The PDK used here is IHP SG13G2 with a modified .lib file: the timing, capacitance and power values were changed, while the .lef, .gds and wire RC files are unchanged. All results below are for the modified .lib, and differ from what the original PDK gives.

### config.mk
export PLATFORM = ihp-sg13g2
export DESIGN_NAME = baseline_sub
export DESIGN_NICKNAME = d
export VERILOG_FILES = /design/src/rtl/baseline_sub.sv
export SDC_FILE = /design/constraint.sdc
export NUM_CORES = 1
export LEC_CHECK = 0
export BUFFER_PORTS_ARGS = -buffer_cell sg13g2_buf_1
export CORE_MARGIN = 17
export CORE_UTILIZATION = 57
export DETAILED_ROUTE_END_ITERATION = 16
export LIB_FILES = /design/modified/sg13g2_stdcell_typ_1p20V_25C.lib
export PLACE_DENSITY_LB_ADDON = 0.15
export SKIP_LAST_GASP = 1
export SLEW_MARGIN = 20
export SYNTH_ARGS = -nofsm -noshare
export SYNTH_HDL_FRONTEND = slang
export SYNTH_SLANG_ARGS = --single-unit
export TNS_END_PERCENT = 50
### constraint.sdc
create_clock -name clk -period 2.01 [get_ports clk]
set_input_delay 0.603 -clock clk [delete_from_list [all_inputs] [get_ports clk]]
set_output_delay 0.603 -clock clk [all_outputs]
set_load 0.1 [all_outputs]
### src/rtl/baseline_sub.sv
// Baseline subtraction for a 32-entry RAM sweep: the first NBASE samples set the
// baseline (truncated mean), the remaining samples are emitted as sample - baseline.
module baseline_sub #(
  parameter int DW    = 12,
  parameter int NBASE = 8
) (
  input  logic          clk,
  input  logic          rst,
  input  logic          rd_en,
  input  logic [4:0]    addr,
  input  logic [DW-1:0] ram_q,
  output logic [DW:0]   dout,
  output logic          dout_valid,
  output logic [4:0]    dout_idx,
  output logic          busy,
  output logic          done,
  output logic          abort
);

  localparam int SH = $clog2(NBASE);
  localparam int AW = DW + SH;
  localparam logic [4:0] BASE_LAST = 5'(NBASE - 1);
  localparam logic [4:0] LAST_IDX  = 5'd31;

  typedef enum logic [1:0] {
    IDLE    = 2'd0,
    ACCUM   = 2'd1,
    CORRECT = 2'd2
  } state_t;

  state_t        state;
  logic          d_en;
  logic          d_en_q;
  logic [4:0]    d_addr;
  logic [4:0]    d_addr_q;
  logic [AW-1:0] acc;
  logic [DW-1:0] baseline;

  logic [4:0]    next_addr;
  logic          seq_ok;
  logic          start;
  logic [AW-1:0] acc_sum;
  logic [DW:0]   diff;

  // A sweep continues only while d_en stays high and addresses step by exactly one.
  assign next_addr = d_addr_q + 5'd1;
  assign seq_ok    = d_en && (d_addr == next_addr);
  assign start     = d_en && !d_en_q && (d_addr == 5'd0);
  assign acc_sum   = acc + {{SH{1'b0}}, ram_q};
  assign diff      = {1'b0, ram_q} - {1'b0, baseline};
  assign busy      = (state != IDLE);

  always_ff @(posedge clk or posedge rst) begin
    if (rst) begin
      state      <= IDLE;
      d_en       <= 1'b0;
      d_en_q     <= 1'b0;
      d_addr     <= '0;
      d_addr_q   <= '0;
      acc        <= '0;
      baseline   <= '0;
      dout       <= '0;
      dout_idx   <= '0;
      dout_valid <= 1'b0;
      done       <= 1'b0;
      abort      <= 1'b0;
    end else begin
      d_en       <= rd_en;
      d_addr     <= addr;
      d_en_q     <= d_en;
      d_addr_q   <= d_addr;
      dout_valid <= 1'b0;
      done       <= 1'b0;
      abort      <= 1'b0;
      case (state)
        IDLE: begin
          if (start) begin
            acc   <= {{SH{1'b0}}, ram_q};
            state <= ACCUM;
          end
        end
        ACCUM: begin
          if (!seq_ok) begin
            abort <= 1'b1;
            acc   <= '0;
            state <= IDLE;
          end else begin
            acc <= acc_sum;
            if (d_addr == BASE_LAST) begin
              baseline <= acc_sum[AW-1:SH];
              state    <= CORRECT;
            end
          end
        end
        CORRECT: begin
          if (!seq_ok) begin
            abort <= 1'b1;
            acc   <= '0;
            state <= IDLE;
          end else begin
            dout       <= diff;
            dout_idx   <= d_addr;
            dout_valid <= 1'b1;
            // Returning to IDLE with d_en still high blocks a wrap-around restart.
            if (d_addr == LAST_IDX) begin
              done  <= 1'b1;
              acc   <= '0;
              state <= IDLE;
            end
          end
        end
        default: state <= IDLE;
      endcase
    end
  end

endmodule

### ihp-sg13g2_excerpts/config.mk
# Excerpt of ihp-sg13g2/config.mk
# The design's config.mk overrides what is set with ?=.
export DONT_USE_CELLS += \
sg13g2_lgcp_1 \
sg13g2_sighold \
sg13g2_slgcp_1 \
sg13g2_dfrbp_2
export CORE_MARGIN ?= 17.5
export PLACE_DENSITY ?= 0.65
export MIN_ROUTING_LAYER    ?= Metal2
export MAX_ROUTING_LAYER    ?= Metal5
### ihp-sg13g2_excerpts/tech.lef
# Excerpt of ihp-sg13g2/lef/sg13g2_tech.lef
LAYER Metal2
  TYPE ROUTING ;
  DIRECTION VERTICAL ;
  PITCH 0.48 ;
  WIDTH 0.20 ;
END Metal2
LAYER Metal3
  TYPE ROUTING ;
  DIRECTION HORIZONTAL ;
  PITCH 0.42 ;
  WIDTH 0.20 ;
END Metal3
LAYER Metal4
  TYPE ROUTING ;
  DIRECTION VERTICAL ;
  PITCH 0.48 ;
  WIDTH 0.20 ;
END Metal4
LAYER Metal5
  TYPE ROUTING ;
  DIRECTION HORIZONTAL ;
  PITCH 0.42 ;
  WIDTH 0.20 ;
END Metal5
# Excerpt of ihp-sg13g2/lef/sg13g2_stdcell.lef
SITE CoreSite
  CLASS CORE ;
  SIZE 0.48 BY 3.78 ;
END CoreSite
### ihp-sg13g2_excerpts/setRC.tcl
# Excerpt of ihp-sg13g2/setRC.tcl
# Resistance in kohm and capacitance in pF, per um of wire. Final timing uses extracted values instead.
set_layer_rc -layer Metal2 -resistance 2.53519E-03 -capacitance 1.69121E-04
set_layer_rc -layer Metal3 -resistance 1.54329E-03 -capacitance 1.82832E-04
set_layer_rc -layer Metal4 -resistance 6.31424E-04 -capacitance 1.66454E-04
set_layer_rc -layer Metal5 -resistance 6.84051E-04 -capacitance 8.57431E-05
set_wire_rc -signal -resistance 2.07259E-03 -capacitance 1.73072E-04
set_wire_rc -clock -resistance 2.48603E-03 -capacitance 1.44812E-04
### ihp-sg13g2_excerpts/modified/cells.lib
/* modified .lib: these are not the original PDK's values */
/* An excerpt, not the whole library; the values are the modified ones that the flow read. Cells:
   for some kinds of gate, the type with the most total area after synthesis of run 1. Some cells of
   the worst setup path after synthesis of run 1 are included. Delay tables are given for some arcs
   of that path, cut to the rows and columns near its slews and loads. Of an arc's conditions, only
   those that set its delay on the path are kept. The other tables are samples, cut to their first
   index points. Everything else is left out. */
/* /design/modified/sg13g2_stdcell_typ_1p20V_25C.lib (modified) */
library (sg13g2_stdcell_typ_1p20V_25C) {
  delay_model : table_lookup;
  capacitive_load_unit (1,pf);
  leakage_power_unit : "1pW";
  time_unit : "1ns";
  voltage_unit : "1V";
  nom_voltage : 1.2;
  power_lut_template (POWER_7x7ds1) {
    variable_1 : input_transition_time;
    variable_2 : total_output_net_capacitance;
  }
  lu_table_template (TIMING_DELAY_7x7ds1) {
    variable_1 : input_net_transition;
    variable_2 : total_output_net_capacitance;
  }
  power_lut_template (passive_POWER_7x1ds1) {
    variable_1 : input_transition_time;
  }
  cell (sg13g2_a21oi_1) {
    area : 9.072;
    cell_leakage_power : 61.8176;
    pin (Y) {
      direction : "output";
      function : "!((A1*A2)+B1)";
      max_capacitance : 0.3;
    }
    pin (A1) {
      direction : "input";
      capacitance : 0.0030742;
      rise_capacitance : 0.00304564;
      fall_capacitance : 0.00310276;
    }
    pin (A2) {
      direction : "input";
      capacitance : 0.00311048;
      rise_capacitance : 0.00315774;
      fall_capacitance : 0.00306322;
    }
    pin (B1) {
      direction : "input";
      capacitance : 0.00293586;
      rise_capacitance : 0.00300778;
      fall_capacitance : 0.00286395;
    }
  }
  cell (sg13g2_a221oi_1) {
    area : 14.5152;
    pin (Y) {
      direction : "output";
      function : "!((A1*A2)+(B1*B2)+C1)";
      max_capacitance : 0.3;
      timing () {
        related_pin : "A1";
        timing_sense : negative_unate;
        timing_type : combinational;
        when : "(A2 * !B1 * !B2 * !C1)";
        cell_fall (TIMING_DELAY_7x7ds1) {
          index_1 ("0.0186, 0.0966");
          index_2 ("0.001, 0.0234");
          values ( \
            "0.0461801, 0.136261", \
            "0.0786876, 0.174171" \
          );
        }
      }
    }
    pin (A1) {
      direction : "input";
      capacitance : 0.00302588;
      rise_capacitance : 0.00300008;
      fall_capacitance : 0.00305169;
    }
    pin (A2) {
      direction : "input";
      capacitance : 0.00306252;
      rise_capacitance : 0.00311178;
      fall_capacitance : 0.00301327;
    }
    pin (B1) {
      direction : "input";
      capacitance : 0.00298302;
      rise_capacitance : 0.00297453;
      fall_capacitance : 0.00299151;
    }
    pin (B2) {
      direction : "input";
      capacitance : 0.003081;
      rise_capacitance : 0.00314695;
      fall_capacitance : 0.00301506;
    }
    pin (C1) {
      direction : "input";
      capacitance : 0.00291302;
      rise_capacitance : 0.00299204;
      fall_capacitance : 0.002834;
    }
  }
  cell (sg13g2_and2_1) {
    area : 9.072;
    cell_leakage_power : 156.875;
    pin (X) {
      direction : "output";
      function : "(A*B)";
      max_capacitance : 0.3;
      timing () {
        related_pin : "A";
        timing_sense : positive_unate;
        timing_type : combinational;
        cell_rise (TIMING_DELAY_7x7ds1) {
          index_1 ("0.0186, 0.0966, 0.174");
          index_2 ("0.001, 0.0234");
          values ( \
            "0.0477342, 0.097259", \
            "0.0709108, 0.121136", \
            "0.0861199, 0.13694" \
          );
        }
      }
    }
    pin (A) {
      direction : "input";
      capacitance : 0.00277139;
      rise_capacitance : 0.00277336;
      fall_capacitance : 0.00276941;
    }
    pin (B) {
      direction : "input";
      capacitance : 0.00276437;
      rise_capacitance : 0.00282256;
      fall_capacitance : 0.00270619;
    }
  }
  cell (sg13g2_buf_1) {
    area : 7.2576;
    cell_leakage_power : 122.452;
    pin (X) {
      direction : "output";
      function : "A";
      max_capacitance : 0.3;
    }
    pin (A) {
      direction : "input";
      capacitance : 0.0028066;
      rise_capacitance : 0.00284299;
      fall_capacitance : 0.00277022;
    }
  }
  cell (sg13g2_buf_4) {
    area : 14.5152;
    pin (X) {
      direction : "output";
      function : "A";
      max_capacitance : 1.2;
      timing () {
        related_pin : "A";
        timing_sense : positive_unate;
        timing_type : combinational;
        cell_fall (TIMING_DELAY_7x7ds1) {
          index_1 ("0.0186, 0.0966, 0.174");
          index_2 ("0.001, 0.0936");
          values ( \
            "0.0443357, 0.0899187", \
            "0.07089, 0.117189", \
            "0.0884127, 0.136193" \
          );
        }
      }
    }
    pin (A) {
      direction : "input";
      capacitance : 0.00459067;
      rise_capacitance : 0.00478541;
      fall_capacitance : 0.00439594;
    }
  }
  cell (sg13g2_dfrbpq_1) {
    area : 48.9888;
    cell_leakage_power : 296.099;
    pin (Q) {
      direction : "output";
      function : "IQ";
      max_capacitance : 0.3;
      timing () {
        related_pin : "CLK";
        timing_sense : non_unate;
        timing_type : rising_edge;
        cell_rise (TIMING_DELAY_7x7ds1) {
          index_1 ("0.0186, 0.0966, 0.174");
          index_2 ("0.001, 0.0234, 0.039");
          values ( \
            "0.115671, 0.163951, 0.196005", \
            "0.143473, 0.192179, 0.224319", \
            "0.162468, 0.211085, 0.243217" \
          );
        }
      }
    }
    pin (CLK) {
      direction : "input";
      capacitance : 0.00357289;
      rise_capacitance : 0.00383046;
      fall_capacitance : 0.00327238;
      internal_power () {
        rise_power (passive_POWER_7x1ds1) {
          index_1 ("0.0186, 0.0966");
          values ( \
            "0.00684902, 0.00660951" \
          );
        }
      }
    }
    pin (D) {
      direction : "input";
      capacitance : 0.00183131;
      rise_capacitance : 0.00181829;
      fall_capacitance : 0.00184434;
    }
    pin (RESET_B) {
      direction : "input";
      capacitance : 0.00656179;
      rise_capacitance : 0.0065746;
      fall_capacitance : 0.00655111;
    }
    ff (IQ,IQN) {
      clear : "RESET_B'";
      clocked_on : "CLK";
      next_state : "D";
    }
  }
  cell (sg13g2_inv_1) {
    area : 5.4432;
    cell_leakage_power : 59.853;
    pin (Y) {
      direction : "output";
      function : "!(A)";
      max_capacitance : 0.3;
      timing () {
        related_pin : "A";
        timing_sense : negative_unate;
        timing_type : combinational;
        cell_rise (TIMING_DELAY_7x7ds1) {
          index_1 ("0.0186, 0.0966");
          index_2 ("0.001, 0.0234, 0.039");
          values ( \
            "0.0111049, 0.0458443, 0.069194", \
            "0.02151, 0.0687847, 0.0930647" \
          );
        }
      }
    }
    pin (A) {
      direction : "input";
      capacitance : 0.00375636;
      rise_capacitance : 0.00382415;
      fall_capacitance : 0.00368858;
    }
  }
  cell (sg13g2_mux2_1) {
    area : 18.144;
    cell_leakage_power : 197.071;
    pin (X) {
      direction : "output";
      function : "(!S*A0)+(S*A1)";
      max_capacitance : 0.3;
      timing () {
        related_pin : "A0";
        timing_sense : positive_unate;
        timing_type : combinational;
        cell_rise (TIMING_DELAY_7x7ds1) {
          index_1 ("0.0186, 0.0966, 0.174");
          index_2 ("0.001, 0.0234");
          values ( \
            "0.0653205, 0.123709", \
            "0.0946831, 0.153347", \
            "0.114664, 0.174066" \
          );
        }
      }
    }
    pin (A0) {
      direction : "input";
      capacitance : 0.00358691;
      rise_capacitance : 0.00364168;
      fall_capacitance : 0.00353212;
    }
    pin (A1) {
      direction : "input";
      capacitance : 0.00372115;
      rise_capacitance : 0.0037757;
      fall_capacitance : 0.00366659;
    }
    pin (S) {
      direction : "input";
      capacitance : 0.0065149;
      rise_capacitance : 0.0065746;
      fall_capacitance : 0.0064552;
    }
  }
  cell (sg13g2_nand2_1) {
    area : 7.2576;
    cell_leakage_power : 45.4975;
    pin (Y) {
      direction : "output";
      function : "!(A*B)";
      max_capacitance : 0.3;
    }
    pin (A) {
      direction : "input";
      capacitance : 0.00271277;
      rise_capacitance : 0.00275198;
      fall_capacitance : 0.00267357;
    }
    pin (B) {
      direction : "input";
      capacitance : 0.00279943;
      rise_capacitance : 0.00291027;
      fall_capacitance : 0.00268859;
    }
  }
  cell (sg13g2_nand3b_1) {
    area : 12.7008;
    pin (Y) {
      direction : "output";
      function : "!(!A_N*B*C)";
      max_capacitance : 0.3;
      timing () {
        related_pin : "C";
        timing_sense : negative_unate;
        timing_type : combinational;
        cell_rise (TIMING_DELAY_7x7ds1) {
          index_1 ("0.0186, 0.0966");
          index_2 ("0.001, 0.0234");
          values ( \
            "0.0242624, 0.0740135", \
            "0.0478377, 0.107682" \
          );
        }
      }
    }
    pin (A_N) {
      direction : "input";
      capacitance : 0.00208921;
      rise_capacitance : 0.00211737;
      fall_capacitance : 0.00206103;
    }
    pin (B) {
      direction : "input";
      capacitance : 0.0027947;
      rise_capacitance : 0.00289406;
      fall_capacitance : 0.00269534;
    }
    pin (C) {
      direction : "input";
      capacitance : 0.00281045;
      rise_capacitance : 0.00292448;
      fall_capacitance : 0.00269642;
    }
  }
  cell (sg13g2_nor2_1) {
    area : 7.2576;
    cell_leakage_power : 55.5587;
    pin (Y) {
      direction : "output";
      function : "!(A+B)";
      max_capacitance : 0.3;
    }
    pin (A) {
      direction : "input";
      capacitance : 0.00367922;
      rise_capacitance : 0.00364474;
      fall_capacitance : 0.00371371;
    }
    pin (B) {
      direction : "input";
      capacitance : 0.00353206;
      rise_capacitance : 0.00362125;
      fall_capacitance : 0.00344286;
    }
  }
  cell (sg13g2_nor4_2) {
    area : 21.7728;
    pin (Y) {
      direction : "output";
      function : "!(A+B+C+D)";
      max_capacitance : 0.6;
      timing () {
        related_pin : "B";
        timing_sense : negative_unate;
        timing_type : combinational;
        cell_rise (TIMING_DELAY_7x7ds1) {
          index_1 ("0.0186, 0.0966, 0.174");
          index_2 ("0.001, 0.0468, 0.078");
          values ( \
            "0.100018, 0.358336, 0.53178", \
            "0.123866, 0.383434, 0.557224", \
            "0.139387, 0.403393, 0.577551" \
          );
        }
      }
    }
    pin (A) {
      direction : "input";
      capacitance : 0.00696824;
      rise_capacitance : 0.00688774;
      fall_capacitance : 0.00704873;
    }
    pin (B) {
      direction : "input";
      capacitance : 0.00691776;
      rise_capacitance : 0.00689677;
      fall_capacitance : 0.00693874;
    }
    pin (C) {
      direction : "input";
      capacitance : 0.00686319;
      rise_capacitance : 0.00689718;
      fall_capacitance : 0.0068292;
    }
    pin (D) {
      direction : "input";
      capacitance : 0.0066961;
      rise_capacitance : 0.0069196;
      fall_capacitance : 0.0064726;
    }
  }
  cell (sg13g2_o21ai_1) {
    area : 9.072;
    cell_leakage_power : 69.652;
    pin (Y) {
      direction : "output";
      function : "!((A1+A2)*B1)";
      max_capacitance : 0.3;
      timing () {
        related_pin : "A1";
        timing_sense : negative_unate;
        timing_type : combinational;
        cell_rise (TIMING_DELAY_7x7ds1) {
          index_1 ("0.0186, 0.0966");
          index_2 ("0.001, 0.0234");
          values ( \
            "0.0454522, 0.152066", \
            "0.0648368, 0.174102" \
          );
        }
      }
      internal_power () {
        related_pin : "B1";
        rise_power (POWER_7x7ds1) {
          index_1 ("0.0186, 0.0966, 0.174");
          index_2 ("0.001, 0.0234, 0.039");
          values ( \
            "0.0012083, 0.00157471, 0.00156927", \
            "0.00109887, 0.00140631, 0.00143412", \
            "0.00120466, 0.00130311, 0.00140039" \
          );
        }
      }
    }
    pin (A1) {
      direction : "input";
      capacitance : 0.00364127;
      rise_capacitance : 0.00374131;
      fall_capacitance : 0.00354123;
    }
    pin (A2) {
      direction : "input";
      capacitance : 0.00360785;
      rise_capacitance : 0.00380974;
      fall_capacitance : 0.00340595;
    }
    pin (B1) {
      direction : "input";
      capacitance : 0.0034664;
      rise_capacitance : 0.00356359;
      fall_capacitance : 0.00336921;
    }
  }
  cell (sg13g2_or2_1) {
    area : 9.072;
    cell_leakage_power : 114.895;
    pin (X) {
      direction : "output";
      function : "(A+B)";
      max_capacitance : 0.3;
      timing () {
        related_pin : "A";
        timing_sense : positive_unate;
        timing_type : combinational;
        cell_rise (TIMING_DELAY_7x7ds1) {
          index_1 ("0.0186, 0.0966, 0.174");
          index_2 ("0.001, 0.0234");
          values ( \
            "0.0445297, 0.0966494", \
            "0.073889, 0.126422", \
            "0.0928226, 0.146043" \
          );
        }
      }
    }
    pin (A) {
      direction : "input";
      capacitance : 0.00251812;
      rise_capacitance : 0.00250849;
      fall_capacitance : 0.00252775;
    }
    pin (B) {
      direction : "input";
      capacitance : 0.00234306;
      rise_capacitance : 0.00239594;
      fall_capacitance : 0.00229018;
    }
  }
  cell (sg13g2_xnor2_1) {
    area : 14.5152;
    cell_leakage_power : 175.29;
    pin (Y) {
      direction : "output";
      function : "!(A^B)";
      max_capacitance : 0.3;
      timing () {
        related_pin : "A";
        timing_sense : positive_unate;
        timing_type : combinational;
        when : "B";
        cell_rise (TIMING_DELAY_7x7ds1) {
          index_1 ("0.0186, 0.0966, 0.174, 0.3294");
          index_2 ("0.001, 0.0234, 0.039");
          values ( \
            "0.0576106, 0.111313, 0.145488", \
            "0.0820889, 0.13657, 0.170913", \
            "0.098833, 0.154191, 0.188667", \
            "0.123034, 0.180141, 0.214634" \
          );
        }
      }
      internal_power () {
        related_pin : "B";
        rise_power (POWER_7x7ds1) {
          index_1 ("0.0186, 0.0966, 0.174");
          index_2 ("0.001, 0.0234, 0.039");
          values ( \
            "0.00501144, 0.00499061, 0.00487691", \
            "0.00479901, 0.00489833, 0.00487419", \
            "0.00480252, 0.00490711, 0.00487246" \
          );
        }
      }
    }
    pin (A) {
      direction : "input";
      capacitance : 0.00697102;
      rise_capacitance : 0.00701218;
      fall_capacitance : 0.00692986;
    }
    pin (B) {
      direction : "input";
      capacitance : 0.0063095;
      rise_capacitance : 0.00633592;
      fall_capacitance : 0.00628309;
    }
  }
}
Results with the modified .lib:
---- Word level (Yosys, flattened, before mapping) ----
Cells that the tools add are included.
W data, S select, Z words.
cells by class
  multiplexer cells ....................... 18
  reduce and logical (&&, ||, !) cells .... 13
  $add $sub $neg .......................... 3
  equal/unequal tests ..................... 8
operators by type and width
  operator               number
  $mux W15               4
  $pmux W15 S3           1
  $add A15 B12 Y15       1
  $sub A12 B12 Y13       1
  $mux W2                5
  $reduce_and A3 Y1      3
  $mux W1                7
  $ne A3 B3 Y1 const B   2
  $pmux W2 S3            1
  $add A5 B1 Y5 const B  1
  $eq A5 B3 Y1 const B   1
  $eq A5 B5 Y1           1
  $eq A5 B5 Y1 const B   1
  $logic_not A5 Y1       1
  $logic_and A1 B1 Y1    3
  $reduce_bool A3 Y1     1
  $eq A2 B1 Y1 const B   1
  $eq A2 B2 Y1 const B   1
  $logic_not A2 Y1       1
  $ne A2 B2 Y1 const B   1
  $reduce_and A2 Y1      1
  $reduce_bool A2 Y1     1
  $reduce_or A2 Y1       1
  $logic_not A1 Y1       1
storage, ports and cells
  input port bits ......................... 20
  word-level logic and storage cells ...... 54
  register bits after elaboration ......... 62
  output and inout port bits .............. 22

---- Logic depth before layout (Yosys ltp) ----
Gate-level depths: netlist of run 1.
  depth in word-level cells ............... 5
  mapped depth ............................ 11

---- Worst setup path after synthesis of run 1 ----
OpenSTA, ideal clock, no wires.
  kind .................................... input port to flip-flop
  start point ............................. input port ram_q[5]
  end point ............................... register dout[11]
  cell stages on the path ................. 11
  arrival ................................. 1.551 ns
  path slack .............................. 0.365 ns
  path buffers ............................ 2
  cells stage by stage .................... buf_4 -> nand3b_1 -> a21oi_1 -> nor4_2 -> nand4_1 -> nand4_1 -> buf_2 -> a221oi_1 -> nor4_2 -> xnor2_1 -> a21oi_1
between the ends
  longest elaborated chain between the ends .. 1
ends and longest elaborated chain
  item                    RTL line  RTL
  start: declaration      11        input logic [DW-1:0] ram_q,
  $sub A12 B12 Y13        50        assign diff = {1'b0, ram_q} - {1'b0, baseline};
  end signal: assignment  101       dout <= diff;
  end: declaration        12        output logic [DW:0] dout,
No other way between the ends.
A chain may end at the register's enable or synchronous reset.

---- Worst setup path in the final report of run 1 ----
  start point ............................. input port ram_q[0]
  end point ............................... register dout[11]
The elaborated chain is that of the path after synthesis.

---- Use of the excerpt's cells after synthesis of run 1 ----
cells by type
  cell type         number  area of all instances (um^2)
  dfrbpq_1          62      3,037.3
  xnor2_1           36      522.5
  o21ai_1           48      435.5
  nand2_1           42      304.8
  a21oi_1           26      235.9
  mux2_1            12      217.7
  nor2_1            22      159.7
  a221oi_1          8       116.1
  inv_1             21      114.3
  buf_1             13      94.3
  and2_1            10      90.7
  buf_4             4       58.1
  or2_1             6       54.4
  nand3b_1          4       50.8
  nor4_2            2       43.5
  other types (18)  107     1,180.6
  all cells         423     6,716.3

---- Worst setup path after synthesis of run 1, arc by arc ----
OpenSTA, ideal clock, no wires.
start of the path
  kind .................................... input port to flip-flop
  arrival at the input port ............... 0.6030 ns
arc by arc
  cell type  arc      edges         input transition (ns)  output load (pF)  arc delay (ns)
  buf_4      A to X   fall to fall  0.0000                 0.0354            0.0549
  nand3b_1   C to Y   fall to rise  0.0290                 0.0061            0.0390
  a21oi_1    A2 to Y  rise to fall  0.0364                 0.0104            0.0816
  nor4_2     B to Y   fall to rise  0.0725                 0.0059            0.1440
  nand4_1    D to Y   rise to fall  0.1080                 0.0027            0.0964
  nand4_1    D to Y   fall to rise  0.0560                 0.0033            0.0443
  buf_2      A to X   rise to rise  0.0346                 0.0160            0.0616
  a221oi_1   A1 to Y  rise to fall  0.0317                 0.0069            0.0758
  nor4_2     B to Y   fall to rise  0.0798                 0.0140            0.1922
  xnor2_1    A to Y   rise to rise  0.1688                 0.0032            0.1030
  a21oi_1    A2 to Y  rise to fall  0.0566                 0.0018            0.0553
at the end point
  arrival ................................. 1.5512 ns
  data required time ...................... 1.9162 ns
  path slack .............................. 0.3650 ns

Results with the modified .lib:
==> summary.md, run 1 <==
| Metric | Value |
|---|---|
| Hold EP | `d_en_q$_DFF_PP0_` |
| Max cap viols | `0` |
| Clock share of power | `36.4%` |
| Net Sw Frac | `29.88%` |
| Register area | `3037 um2` |
| Clock-pin transition on the worst setup and hold timing paths | `20 ps` |
| Area Overhead vs Synth | `10.02%` |
| Final setup violation count | `0` |
| Final antenna diode count | `0` |
| Final net count | `509` |
| Post-layout util | `64.65%` |
| Logic gate share of total power | `15.2%` |
| Vias in the first global route | `3056` |
| Routed length on Metal3 | `4957 um` |
| Synthesized area | `6717 um2` |
| Status | `finished with violations` |
| DRT Pass-1 Iters | `4` |
| TNS Setup | `0 ps` |
| Startpoint types | `input port` |
| Clk_skew | `4.098 ps` |
| Fin. max-slew vios | `0` |
| FF-to-FF Start | `d_addr_q[1]$_DFF_PP0_` |
| CTS sink cnt | `62` |
| Metal4 WL post-DR | `207 um` |
| XOR/XNOR Fraction of Synth Area | `10.16%` |
| Synth area leader | `dfrbpq_1` |
| Post-synth top cells | `dfrbpq_1, o21ai_1, nand2_1` |
| Max IR drop VDD | `0.003517 V` |
| Failing checks | `fanout limit` |
| Initial Utilization | `58.76%` |
| WS Path Type | `input port to flop` |
| Sequential fraction of the synthesis area | `45.22%` |
| Gate Count Post-Synth | `423` |
| Total power | `2301 uW` |
| Critical path data arrival time | `1790 ps` |
| Worst hold margin | `165.4 ps` |
| Worst-path maximum fanout | `7` |
| Syn_area_per_cell | `15.88 um2` |
| R2R Setup Slk | `490 ps` |
| Most frequent cell after synthesis | `dfrbpq_1` |
| Cts repair resizes | `0` |
| CTS Hold Bufs | `0` |
| R2r endpoint | `baseline[4]$_DFFE_PP0P_` |
| Hold Fails Final Rpt | `0` |
| Top routing layer in use | `Metal4` |
| Synthesized-area fraction occupied by ao, oa, aoi and oai cells | `15.53%` |
| TritonCTS clock tree | `built` |
| YS warnings | `1` |
| RSZ-0062 raised after global routing | `false` |
| Via density | `6.160` |
| Grt total ovfl | `0` |
| Crit path required time | `2160 ps` |
| Synth cell types | `33` |
| CTS Buf Count | `17` |
| Worst setup EP type | `flop` |
| Die area | `20320 um2` |
| Reg power frac | `48.5%` |
| R2r worst-path depth | `10` |
| Max Clk Rate | `612.2 MHz` |
| Total wire length | `11280 um` |
| Clk root buf | `buf_4` |
| Pins over their fanout limit | `1` |
| #FFs+latches synth | `62` |
| Deepest clock path buffer count | `2` |
| Row Count | `28` |
| Leak pwr | `0.2255 uW` |
| CTS H-tree depth | `4` |
| Ranking of synthesized cells by area | `dfrbpq_1, xnor2_1, o21ai_1` |
| Clock insertion delay at the later pin of the skew report | `240 ps` |
| I/O Pins | `42` |
| GRT Total Usage | `7.952%` |
| Reported net switching power | `687.5 uW` |
| Design area | `7390 um2` |
| Post-synth top area share | `45.22%` |
| Drc violations | `0` |
| Initial antenna violation count | `0` |
| Placed Area | `6987 um2` |
| Area of the multi-input gates | `3302 um2` |
| Min cycle time layout | `1633 ps` |
| Vias | `3012` |
| Simple-gate share of the synthesized area | `20.23%` |
| Syn Nets | `443` |
| # Post-CTS Setup Buffers | `0` |
| Well Taps | `0` |
| Type of the most critical hold path | `flop to flop` |
| Starting DRC count in detailed routing | `149` |
| Largest net degree at the start of global routing | `17` |
| Global-route wire length before repair | `18400 um` |
| Die Y | `142.6 um` |
| Dpl hpwl | `8663 um` |
| Worst-margin pin slew | `314.2 ps` |
| Final period utilization | `81.26%` |
| IO buf count | `41` |
| Relative slew slack | `87.47%` |
| Ys flop type | `dfrbpq_1` |
| Wire length per cell | `23.07 um` |
| Mux contribution to synthesized area | `3.242%` |
| Die W | `142.6 um` |
| Hold depth | `0` |
| Core box area | `11430 um2` |
| Worst hold start | `d_en$_DFF_PP0_` |
| Largest family of logic cells by synthesized area | `simple AND/OR/NAND/NOR gates` |
| Internal Power | `1613 uW` |
| Layout cell share with drive strength beyond 1 | `5.726%` |
| RePlAce Congestion | `0.4731` |
| DRT antenna net count | `0` |
| WL Metal2 | `6116 um` |
| FILL cells | `599` |
| Cell area power density | `311.4 nW/um2` |
## metrics by stage
| step | cells | setup slack, ps |
|---|---|---|
| floorplan | 423 | 365.0 |
| global placement | 470 | 176.2 |
| detailed placement | 470 | 148.1 |
| CTS | 489 | 395.2 |
| global route | 489 | 299.8 |
| finish | 489 | 376.6 |
## power by group through the flow
stage               combinational [uW]  sequential (uW)  clock [uW]
floorplan                          296             1100           0
global placement                   338             1120           0
detailed placement                 346             1120           0
CTS                                349             1110         860
global route                       389             1120         912
finish                             349             1110         837
## worst max path at each step
| stage | end | from | depth (start not counted) |
|---|---|---|---|
| finish | dout[11]$_DFFE_PP0P_ | ram_q[0] | 10 |
| CTS | dout[11]$_DFFE_PP0P_ | ram_q[0] | 10 |
| floorplan | dout[11]$_DFFE_PP0P_ | ram_q[5] | 11 |
| global placement | dout[11]$_DFFE_PP0P_ | ram_q[0] | 10 |
| detailed placement | dout[11]$_DFFE_PP0P_ | ram_q[0] | 10 |
| global route | dout[11]$_DFFE_PP0P_ | ram_q[0] | 10 |
## routing by layer
layer   vias to the layer above  track usage, %
Metal4                        0               0
Metal3                       51           12.67
Metal1                     1636               -
Metal5                        -               0
Metal2                     1325           19.97
## placed cells by master, fill, tap and decap left out
master / instances
a221oi_1: 8
nor2b_2: 2
mux2_1: 12
nor4_1: 2
nor2_1: 22
nor2_2: 1
nand3_1: 12
nand4_1: 6
a21oi_2: 2
and3_1: 1
xnor2_1: 36
or4_1: 3
dfrbpq_1: 62
buf_1: 71
a22oi_1: 15
nor3_1: 6
nand3b_1: 4
nand2_1: 42
buf_8: 16
a21o_1: 5
nor4_2: 2
and2_1: 10
xor2_1: 11
buf_4: 1
or2_1: 6
or3_1: 2
nand2b_1: 17
nor2b_1: 11
o21ai_1: 48
nor3_2: 2
inv_1: 23
a21oi_1: 26
buf_2: 2
## cell type report
type	count	area share, %
Inverter	21	1.547
Timing Repair Buffer	73	7.218
Multi-Input combinational cell	314	44.68
Clock buffer	17	5.303
Sequential cell	62	41.10
Clock inverter	2	0.1473
## registers in the layout, summed over array words and instances, names as in the netlist, 2 cells and up
register / cells
baseline: 12
dout: 13
d_addr: 5
dout_idx: 5
state: 2
d_addr_q: 5
acc: 15
## worst max-delay path: stages
cell	delay [ps]
buf_1	110
nor2b_2	90
a221oi_1	170
nand4_1	170
nand4_1	70
nand4_1	140
a221oi_1	190
nor4_2	100
xnor2_1	80
a21oi_1	70
## logic make-up (layout without fill, tap and decap cells)
group,after synthesis,count (layout)
AOI/OAI and AO/OA,104,104
xor gates and xnor gates,47,47
buffers and inverters,47,113
DFF,62,62
muxes,12,12
and+or+nand+nor,151,151
No activity file was read; power rests on OpenSTA's default activity.
==> run 2, diff against run 1 <==
Clock period 2.01 ns to 1.6 ns, I/O delays scaled along.
Results with the modified .lib:
==> run 2 against run 1 <==
Compared with the run above: the flow still finishes with violations (fanout limit); routed wire length is 2.9% higher; setup slack got worse by 170 ps; combinational power is 36% higher; die area unchanged; critical path depth rose by 2; clock-buffer cell count stayed put; final cell count up 5.7%; global-route usage increased by 0.25 points; sequential power increased by 26%; clock power up 27%; flip-flop and latch count is the same; register-to-register slack lost 230 ps; critical path type unchanged; critical endpoint unchanged; highest routed layer unchanged.
==> summary.md, run 2 (synthesis results as in run 1) <==
| Metric | Value |
|---|---|
| Status | `finished with violations` |
| Failing checks | `fanout limit` |
| CP cell instances | `buf_1 > nor2b_1 > a221oi_1 > nand4_1 > buf_2 > nand4_1 > nand4_1 > buf_4 > a221oi_1 > nor4_2 > xnor2_1 > a21oi_1` |
| CTS sink cnt | `62` |
| Layout cell share with drive strength beyond 1 | `6.963%` |
| Relative slew slack | `87.91%` |
| Reg power frac | `47.6%` |
| Vias | `3191` |
| Reported net switching power | `893.6 uW` |
| Hold Fails Final Rpt | `0` |
| Wire length per cell | `22.46 um` |
| RSZ-0062 raised after global routing | `false` |
| Well Taps | `0` |
| Clk_skew | `4.945 ps` |
| Largest Register | `acc` |
| Pins over their fanout limit | `1` |
| Min cycle time layout | `1394 ps` |
| Final setup violation count | `0` |
| Most common cell after layout, fill and taps aside | `buf_1` |
| Final antenna diode count | `0` |
| WS Path Type | `input port to flop` |
| Max cap viols | `0` |
| Family with the most delay on the worst path | `simple AND/OR/NAND/NOR gates` |
| Max reg flops | `15` |
| Die area | `20320 um2` |
| TritonCTS clock tree | `built` |
| Die Y | `142.6 um` |
| Critical path's slowest cell | `a221oi_1` |
| Startpoint types | `input port` |
| Global-route wire length before repair | `19100 um` |
| Via density | `6.172` |
| Initial antenna violation count | `0` |
| I/O Pins | `42` |
| Dpl hpwl | `9120 um` |
| Worst-margin pin slew | `303.1 ps` |
| Largest registers | `acc x15, dout x13, baseline x12` |
| Cell area power density | `384.4 nW/um2` |
| Leak pwr | `0.2217 uW` |
| CTS Hold Bufs | `0` |
| Post-Place Cells | `498` |
| Die W | `142.6 um` |
| Type of the most critical hold path | `flop to flop` |
| Worst-path maximum fanout | `4` |
| Crit path required time | `1750 ps` |
| Clock insertion delay at the later pin of the skew report | `250 ps` |
| Non-Filler Instances | `517` |
| Drc violations | `0` |
| Grt total ovfl | `0` |
| Clock share of power | `36.2%` |
| Net Sw Frac | `30.41%` |
| Core box area | `11430 um2` |
| CTS H-tree depth | `4` |
| Largest stage delay on the critical path | `150 ps` |
| Internal Power | `2044 uW` |
| Cts repair resizes | `0` |
| Vias in the first global route | `3176` |
| Deepest clock path buffer count | `2` |
| DRT antenna net count | `0` |
| # Post-CTS Setup Buffers | `0` |
| Logic gate share of total power | `16.2%` |
| Max Clk Rate | `717.2 MHz` |
| Fin. max-slew vios | `0` |
| Largest net degree at the start of global routing | `17` |
| Total wire length | `11610 um` |
| IO buf count | `41` |
| Worst Path Buf+Inv | `3` |
| CTS Buf Count | `17` |
| Final period utilization | `87.15%` |
| Clk root buf | `buf_4` |
| Most frequent cells in the layout | `buf_1, dfrbpq_1, o21ai_1` |
| Critical path's most frequent cell | `nand4_1` |
| DRT Pass-1 Iters | `4` |
| GRT Total Usage | `8.202%` |
| Critical path data arrival time | `1550 ps` |
| RePlAce Congestion | `0.4622` |
| Clock-pin transition on the worst setup and hold timing paths | `20 ps` |
| Post-layout util | `66.86%` |
| Max IR drop VDD | `0.008244 V` |
| Area Overhead vs Synth | `13.78%` |
| Row Count | `28` |
| Worst setup EP type | `flop` |
| Starting DRC count in detailed routing | `178` |
| Initial Utilization | `58.76%` |
| Final net count | `537` |
run 2: changes by cell type in the layout (fill, tap and decap cells not counted):
| cell | previous run | this run |
|---|---|---|
| buf_1 | 71 | 91 |
| buf_2 | 2 | 7 |
| buf_4 | 1 | 2 |
| buf_8 | 16 | 18 |
run 2: power groups by stage:
stage	Sequential [uW]	Combinational (uW)	Clock (uW)
finish	1400	476	1060
global route	1410	532	1150
CTS	1400	473	1080
detailed placement	1410	471	0
global placement	1400	456	0
floorplan	1380	372	0
run 2: final timing paths:
| check | from | to | slack, ps | cells after the start |
|---|---|---|---|---|
| min | d_en$_DFF_PP0_ | d_en_q$_DFF_PP0_ | 160 | 0 |
| max | ram_q[2] | dout[11]$_DFFE_PP0P_ | 210 | 12 |
| min reg2reg | d_en$_DFF_PP0_ | d_en_q$_DFF_PP0_ | 160 | 0 |
| max reg2reg | d_addr_q[1]$_DFF_PP0_ | acc[2]$_DFFE_PP0P_ | 260 | 11 |
| max in group asynchronous | rst | acc[2]$_DFFE_PP0P_ | 790 | 4 |
| min in group asynchronous | rst | baseline[10]$_DFFE_PP0P_ | 480 | 2 |
run 2: layer usage:
metal   vias up  track usage [%]  routed length (um)
Metal4        0                0                 403
Metal3       70            13.16                5126
Metal2     1435            20.47                6081
Metal1     1686                -                   -
Metal5        -                0                   0
run 2: area by class of cell:
type / count / area (um2)
clock inverter: 2 / 10.89
multi-input combinational: 314 / 3302
clock buffer: 17 / 391.9
timing repair buffer: 101 / 785.6
sequential: 62 / 3037
inverter: 21 / 114.3
fill: 563 / 3788
run 2: worst reg2reg max path, delay by kind of cell, from the launching register on:
kind | cells | stage delay (ps)
AOI/OAI and AO/OA | 3 | 330
xor gates and xnor gates | 1 | 70
buffers and inverters | 2 | 200
DFF | 1 | 140
and+or+nand+nor | 5 | 490
run 2: per-stage QoR:
step	TNS, ps	total power [uW]	hold slack [ps]	area (um2)	setup slack [ps]
6_report	0	2938	162.3	7642	205.7
5_1_grt	0	3093	183.3	7642	99.68
4_1_cts	0	2949	165.5	7642	208.6
3_5_place_dp	-133.5	1876	160.2	7239	-34.97
3_3_place_gp	-7.531	1858	158.4	7239	-7.270
2_1_floorplan	0	1751	148.2	6717	77.99
==> run 3, diff against run 2 <==
Settings changed: CORE_MARGIN 17 to not set.
Clock period 1.6 ns to 1.8 ns, I/O delays scaled along.
Results with the modified .lib:
==> run 3 against run 2 <==
Compared with the run above: the flow still finishes with violations (fanout limit); via count fell by 3.5%; largest power group unchanged; setup slack better by 46 ps; sequential share of layout area rose by 0.97 points; first-iteration DRC count up 7.9%.
==> summary.md, run 3 (synthesis results as in run 1) <==
| Metric | Value |
|---|---|
| WL Metal2 | `5956 um` |
| Initial antenna violation count | `0` |
| Initial Utilization | `58.76%` |
| R2r worst-path depth | `10` |
| Deepest clock path buffer count | `2` |
| Starting DRC count in detailed routing | `192` |
| Vias | `3080` |
| CP cell instances | `buf_1 > nand2b_1 > a21oi_1 > nor4_2 > nand4_1 > nand4_1 > buf_1 > a221oi_1 > nor4_2 > xnor2_1 > a21oi_1` |
| Row Count | `28` |
| Max cap viols | `0` |
| CTS H-tree depth | `4` |
| Status | `finished with violations` |
| Critical path's slowest cell | `nor4_2` |
| Worst hold start | `d_en$_DFF_PP0_` |
| R2r endpoint | `dout[11]$_DFFE_PP0P_` |
| Final setup violation count | `0` |
| Grt total ovfl | `0` |
| Most frequent cells in the layout | `buf_1, dfrbpq_1, o21ai_1` |
| R2R Setup Slk | `400 ps` |
| Relative slew slack | `87.54%` |
| Clock-pin transition on the worst setup and hold timing paths | `20 ps` |
| Cell count along the critical path | `11` |
| DRT antenna net count | `0` |
| Crit path required time | `1950 ps` |
| Global-route wire length before repair | `18670 um` |
| # Post-CTS Setup Buffers | `0` |
| Wire length per cell | `22.55 um` |
| Worst Path Buf+Inv | `2` |
| Area Overhead vs Synth | `11.08%` |
| RSZ-0062 raised after global routing | `false` |
| Drc violations | `0` |
| Layout cell share with drive strength beyond 1 | `5.411%` |
| Hold Fails Final Rpt | `0` |
| Metal4 WL post-DR | `263 um` |
| Total power | `2586 uW` |
| FILL cells | `570` |
| Largest registers | `acc x15, dout x13, baseline x12` |
| Worst-margin pin slew | `312.4 ps` |
| RePlAce Congestion | `0.4646` |
| I/O Pins | `42` |
| IO buf count | `41` |
| TNS Setup | `0 ps` |
| Clk root buf | `buf_4` |
| Min cycle time layout | `1548 ps` |
| Leak pwr | `0.2270 uW` |
| CTS Hold Bufs | `0` |
| Family with the most delay on the worst path | `simple AND/OR/NAND/NOR gates` |
| Via density | `6.172` |
| WS Path Type | `input port to flop` |
| Largest Register | `acc` |
| Register area | `3037 um2` |
| Vias in the first global route | `3144` |
| Final net count | `519` |
| Startpoint types | `input port` |
| Area of the multi-input gates | `3302 um2` |
| Final WS setup | `252.2 ps` |
| Die Y | `143.6 um` |
| Placed Area | `7058 um2` |
| Critical path data arrival time | `1700 ps` |
| Cts repair resizes | `0` |
| DRT Pass-1 Iters | `4` |
| Type of the most critical hold path | `flop to flop` |
| Largest net degree at the start of global routing | `17` |
| Dpl hpwl | `8725 um` |
| Die area | `20610 um2` |
| Hold EP | `d_en_q$_DFF_PP0_` |
| Clock insertion delay at the later pin of the skew report | `250 ps` |
| Hold depth | `0` |
| Max reg flops | `15` |
| Well Taps | `0` |
| Max IR drop VDD | `0.003041 V` |
| TritonCTS clock tree | `built` |
| Design area | `7461 um2` |
| Largest stage delay on the critical path | `220 ps` |
| GRT Total Usage | `8.029%` |
| Clk_skew | `3.312 ps` |
| FF-to-FF Start | `baseline[5]$_DFFE_PP0P_` |
| Max Clk Rate | `646.1 MHz` |
| CTS sink cnt | `62` |
| Pins over their fanout limit | `1` |
| Final antenna diode count | `0` |
| Fin. max-slew vios | `0` |
| Worst setup EP type | `flop` |
| Failing checks | `fanout limit` |
| Total wire length | `11250 um` |
| Most common cell after layout, fill and taps aside | `buf_1` |
| Post-place setup slack | `14.81 ps` |
| Core box area | `11430 um2` |
| Final period utilization | `85.99%` |
| Cell area power density | `346.7 nW/um2` |
| Die W | `143.6 um` |
| Worst-path maximum fanout | `5` |
| Routed length on Metal3 | `5031 um` |
| CTS Buf Count | `17` |
-- run 3: changes by cell type in the layout (fill, tap and decap cells not counted) --
cell	previous run	this run
buf_2	7	1
buf_8	18	16
buf_4	2	1
buf_1	91	82
-- run 3: through the flow --
step / cells / utilization [%] / hold slack [ps]
finish: 499 / 65.27 / 170.6
global route: 499 / 65.27 / 178.2
CTS: 499 / 65.27 / 174.2
detailed placement: 480 / 61.75 / 166.6
global placement: 480 / 61.75 / 164.4
floorplan: 423 / - / 148.2
-- run 3: final cells by class --
class                      instances  area share, %
clock buffer                      17          5.253
sequential                        62          40.71
clock inverter                     2         0.1459
inverter                          21          1.532
timing repair buffer              83          8.098
multi-input combinational        314          44.26
-- run 3: how the worst max path moves through the flow --
stage | startpoint | endpoint | slack (ps)
detailed placement | ram_q[0] | dout[11]$_DFFE_PP0P_ | 10
floorplan | ram_q[5] | dout[11]$_DFFE_PP0P_ | 220
global placement | ram_q[0] | dout[11]$_DFFE_PP0P_ | 60
global route | ram_q[0] | dout[11]$_DFFE_PP0P_ | 150
CTS | ram_q[4] | dout[11]$_DFFE_PP0P_ | 270
finish | ram_q[4] | dout[11]$_DFFE_PP0P_ | 250
-- run 3: report_power, final --
| group | internal [uW] | switching, uW |
|---|---|---|
| logic | 142 | 264 |
| clock network | 488 | 448 |
| registers | 1180 | 67.8 |
| total | 1810 | 779 |
-- run 3: metal layers --
| layer | track usage [%] | part of all wire (%) | vias up |
|---|---|---|---|
| Metal2 | 20.28 | 53 | 1383 |
| Metal1 | - | - | 1649 |
| Metal3 | 12.69 | 45 | 48 |
| Metal5 | 0 | 0 | - |
| Metal4 | 0 | 2.3 | 0 |
